==> src/rtl/lcd_byte_sequencer.sv <==
// rtl/lcd_byte_sequencer.sv - writes one byte to a 4-bit LCD bus as two timed nibble strobes
module lcd_byte_sequencer #(
    parameter int T_SETUP    = 2,
    parameter int T_EN       = 12,
    parameter int T_HOLD     = 1,
    parameter int T_NIB_GAP  = 50,
    parameter int T_BYTE_GAP = 2000,
    parameter int T_LONG_GAP = 82000
) (
    input  logic       clk,
    input  logic       reset,
    input  logic       req_valid,
    output logic       req_ready,
    input  logic       req_rs,
    input  logic [7:0] req_byte,
    input  logic       req_long,
    output logic       done,
    output logic       LCD_RS,
    output logic       LCD_RW,
    output logic       LCD_EN,
    output logic [3:0] LCD_SF_D
);

    // Counter is sized for the longest phase so any parameter set fits.
    localparam int MAX_A = (T_SETUP > T_EN) ? T_SETUP : T_EN;
    localparam int MAX_B = (MAX_A > T_HOLD) ? MAX_A : T_HOLD;
    localparam int MAX_C = (MAX_B > T_NIB_GAP) ? MAX_B : T_NIB_GAP;
    localparam int MAX_D = (MAX_C > T_BYTE_GAP) ? MAX_C : T_BYTE_GAP;
    localparam int MAX_P = (MAX_D > T_LONG_GAP) ? MAX_D : T_LONG_GAP;
    localparam int CNT_W = $clog2(MAX_P + 1);

    // Each phase loads (length - 1) and advances when the counter reaches zero.
    localparam logic [CNT_W-1:0] L_SETUP = CNT_W'(T_SETUP - 1);
    localparam logic [CNT_W-1:0] L_EN    = CNT_W'(T_EN - 1);
    localparam logic [CNT_W-1:0] L_HOLD  = CNT_W'(T_HOLD - 1);
    localparam logic [CNT_W-1:0] L_NIB   = CNT_W'(T_NIB_GAP - 1);
    localparam logic [CNT_W-1:0] L_BYTE  = CNT_W'(T_BYTE_GAP - 1);
    localparam logic [CNT_W-1:0] L_LONG  = CNT_W'(T_LONG_GAP - 1);

    typedef enum logic [3:0] {
        IDLE,
        HI_SETUP,
        HI_EN,
        HI_HOLD,
        NIB_GAP,
        LO_SETUP,
        LO_EN,
        LO_HOLD,
        BYTE_GAP
    } state_t;

    state_t           state;
    logic [CNT_W-1:0] cnt;
    logic [3:0]       lo_nib;
    logic             long_gap;

    // The bus is write-only; ready is masked while reset is held.
    assign LCD_RW    = 1'b0;
    assign req_ready = (state == IDLE) && !reset;

    // Sequencer: outputs are set on the edge that enters each phase so they are registered.
    always_ff @(posedge clk or posedge reset) begin
        if (reset) begin
            state    <= IDLE;
            cnt      <= '0;
            lo_nib   <= 4'h0;
            long_gap <= 1'b0;
            done     <= 1'b0;
            LCD_RS   <= 1'b0;
            LCD_EN   <= 1'b0;
            LCD_SF_D <= 4'h0;
        end else begin
            done <= 1'b0;
            if (state == IDLE) begin
                if (req_valid) begin
                    state    <= HI_SETUP;
                    cnt      <= L_SETUP;
                    LCD_RS   <= req_rs;
                    LCD_SF_D <= req_byte[7:4];
                    lo_nib   <= req_byte[3:0];
                    long_gap <= req_long;
                end
            end else if (cnt != '0) begin
                cnt <= cnt - CNT_W'(1);
            end else begin
                case (state)
                    HI_SETUP: begin
                        state  <= HI_EN;
                        cnt    <= L_EN;
                        LCD_EN <= 1'b1;
                    end
                    HI_EN: begin
                        state  <= HI_HOLD;
                        cnt    <= L_HOLD;
                        LCD_EN <= 1'b0;
                    end
                    HI_HOLD: begin
                        state <= NIB_GAP;
                        cnt   <= L_NIB;
                    end
                    NIB_GAP: begin
                        state    <= LO_SETUP;
                        cnt      <= L_SETUP;
                        LCD_SF_D <= lo_nib;
                    end
                    LO_SETUP: begin
                        state  <= LO_EN;
                        cnt    <= L_EN;
                        LCD_EN <= 1'b1;
                    end
                    LO_EN: begin
                        state  <= LO_HOLD;
                        cnt    <= L_HOLD;
                        LCD_EN <= 1'b0;
                    end
                    LO_HOLD: begin
                        state <= BYTE_GAP;
                        cnt   <= long_gap ? L_LONG : L_BYTE;
                    end
                    BYTE_GAP: begin
                        state <= IDLE;
                        done  <= 1'b1;
                    end
                    default: begin
                        state  <= IDLE;
                        LCD_EN <= 1'b0;
                    end
                endcase
            end
        end
    end

endmodule

==> config.mk <==
export PLATFORM = ihp-sg13g2
export DESIGN_NAME = lcd_byte_sequencer
export DESIGN_NICKNAME = d
export VERILOG_FILES = /design/src/rtl/lcd_byte_sequencer.sv
export SDC_FILE = /design/constraint.sdc
export NUM_CORES = 1
export LEC_CHECK = 0
export BUFFER_PORTS_ARGS = -buffer_cell sg13g2_buf_1
export CAP_MARGIN = 0
export CORE_UTILIZATION = 45
export CTS_BUF_LIST = sg13g2_buf_16
export CTS_CLUSTER_SIZE = 7
export DETAILED_ROUTE_END_ITERATION = 10
export PLACE_DENSITY = 0.65
export SYNTH_ARGS = -nofsm -noshare
export SYNTH_HDL_FRONTEND = slang
export SYNTH_SLANG_ARGS = --single-unit
export TNS_END_PERCENT = 50
==> constraint.sdc <==
create_clock -name clk -period 2.7 [get_ports clk]
set_clock_uncertainty 0.2 [all_clocks]
set_input_delay 0 -clock clk [delete_from_list [all_inputs] [get_ports clk]]
set_output_delay 0 -clock clk [all_outputs]
set_load 0.005 [all_outputs]
==> results.yml <==
outcome:
  status: "complete, no violations"
global_route:
  antenna_found_initial: 0
  grt_pass1_wl_microns: 9790
  grt_pass1_vias: 1619
  grt_max_degree: 9
  grt-ovfl-total: 0
  track_usage: 0.0613
clocking:
  cts.sinks: 33
  cts_setup_buffers: 0
  cts_root_buf: "buf_16"
  cts.htree.levels: 3
  cts_tree: "done"
  clk-insertion-delay-late_ns: 0.16
  cts_made_buffers: 9
  cts.reportedPaths.clkPinSlew_ns: 0.02
  cts_buffer_depth: 2
  hold_buffers: 11
  ctsResizeCount: 0
sta:
  setup_violations: 0
  rsz0062_at_grt: "false"
  tightest_slew_ns: 0.382
  period_share: 0.692
  drv_fanout: 0
  finalHoldViolations: 0
  max_freq_mhz: 536
  layout_min_cycle_time_ns: 1.87
  tns_ns: 0
  drv_slew: 0
  slew_headroom: 0.848
placed_design:
  place_area_sq_um: 3400
  post-dp-hpwl_microns: 4070
  portBuffers: 20
  place_congestion: 0.499
floorplanning:
  fp.dieH_microns: 121
  core_area_sq_um: 7110
  initial_core_util: 0.466
  die_w_microns: 121
  num_io_pins: 22
  dieArea_sq_um: 14600
  rows: 22
  n_tap_cell: 0
final_layout:
  n_fill_cell: 393
  multi_input_area_sq_um: 1480
  area_growth_pct: 21.5
  nets: 257
  antenna_cells: 0
  fin_area_sq_um: 4020
  drive_above_1_share: 0.0763
  regArea_sq_um: 1620
worst_setup_path:
  required_ns: 2.54
  worstSetupPathType: "flop to flop"
  r2r_slack_ns: 0.83
  slowest_delay_ns: 0.39
  critPathArrivalTime_ns: 1.71
  end_kind: "flop"
  path_cells: "nor2_1, nand3b_1, nor2_1, a21o_2, buf_1, a21o_1, a21o_1"
  cp_max_fo: 8
  crit_slowest_cell: "nand3b_1"
  crit_path_start_kind: "flop"
drt:
  vias: 1549
  wire_per_inst_microns: 23.5
  metal2_length_microns: 3060
  wl_metal3_microns: 2720
  top_layer: "Metal4"
  drtPass1Iterations: 4
  antenna_left: 0
  drc: 0
  wl_metal4_microns: 68
  via_per_inst: 6.22
  drt_iter0_drc: 73
  wl_microns: 5850
synthesis:
  synthesis.area_sq_um: 3310
  ys_types: 36
  synth_top_area_cell: "dfrbpq_1"
  synth_top_cells_by_area: "dfrbpq_1, o21ai_1, a21oi_1"
  yosysMostFrequentCell: "dfrbpq_1"
  ys.flop_type: "dfrbpq_1"
  synth_commonest_cells: "dfrbpq_1, o21ai_1, nand2_1, nor2_1, a21oi_1"
  ys_seq_area_frac: 0.489
  synthesis.nets: 212
  synth_area_per_cell_sq_um: 16.6
  yosysWarnings: 1
  syn_inst: 199
  synth_top_area_frac: 0.489
  ys_seq_elements: 33
power_and_ir_drop:
  intPower_mw: 1.70
  power_density_nw_per_um2: 580
  ir_drop_uv: 5650
  netSwitchingFraction: 0.272
  power_frac_comb: 0.280
  clkPwrFrac: 0.287
  p_switching_mw: 0.635
  power_frac_seq: 0.433
  leakage_nw: 219
run:
  max_cap_violations: 0
worst_hold_path:
  hold_class: "input port to flop"
## routing by layer
metal / global-route usage / vias to the layer above
Metal5: 0 / -
Metal4: 0 / 0
Metal3: 0.0967 / 21
Metal2: 0.155 / 714
Metal1: - / 814
## power groups by stage
stage	sequential [mW]	combinational, mW	clock, mW
after floorplan	0.976	0.544	0
after global routing	1.03	0.738	0.701
after CTS	1.01	0.648	0.680
after detailed placement	1.02	0.633	0
after global placement	1.01	0.632	0
final	1.01	0.653	0.669
## cell type report
class	count	share of cell area
sequential	33	0.402
clock inverter	7	0.00947
timing repair buffer	46	0.108
clock buffer	9	0.101
tie	1	0.00180
multi-input combinational	146	0.368
inverter	7	0.00947
## path summary, 6_finish.rpt
path	cells past startpoint	from	to
hold reg to reg	2	LCD_SF_D[3]	LCD_SF_D[3]
min in group asynchronous	3	reset	LCD_SF_D[3]
setup reg to reg	7	state[3]	cnt[1]
setup / recovery	7	state[3]	cnt[1]
max in group asynchronous	5	reset	cnt[9]
hold / removal	5	req_valid	cnt[0]
## metrics by stage
step                       util  power [mW]  std cells  hold WS [ns]  worst slack [ns]
after floorplan               -        1.52        199        -0.173              1.10
after global placement    0.478        1.65        222       -0.0337             0.900
after detailed placement  0.478        1.65        222       -0.0335             0.866
after CTS                 0.566        2.34        249        0.0363             0.857
after global routing      0.566        2.47        249        0.0727             0.646
final                     0.566        2.33        249        0.0569             0.833
## cell families after synthesis
kind of cell    share of synthesized area
buf+inv                            0.0620
simple gates                        0.218
mux                                0.0439
other cells                       0.00219
compound gates                      0.186
flops                               0.489
## critical path: cells and delay by family (launching register included)
kind	cells	cell delay, ns
AOI/OAI and AO/OA	3	0.37
and+or+nand+nor	3	0.77
buffers and inverters	1	0.17
DFF	1	0.25
## flip-flops by register name, summed over array words and instances (netlist names)
signal and flops:
cnt 17, LCD_EN 1, LCD_SF_D 4, done 1, LCD_RS 1, lo_nib 4, state 4, long_gap 1
## cells in the final DEF, fill, tap and decap left out, drive strengths merged, types with 2 or more instances in the layout
master,count
nand2,20
and4,4
a21oi,17
o21ai,24
dlygate4sd3,11
or2,2
nor4,3
mux2,8
or3,3
a221oi,3
nand3,3
nand2b,3
a21o,10
buf,44
dfrbpq,33
nor2,20
inv,14
nor3,4
a22oi,6
and2,12
(Power assumes the default switching activity.)
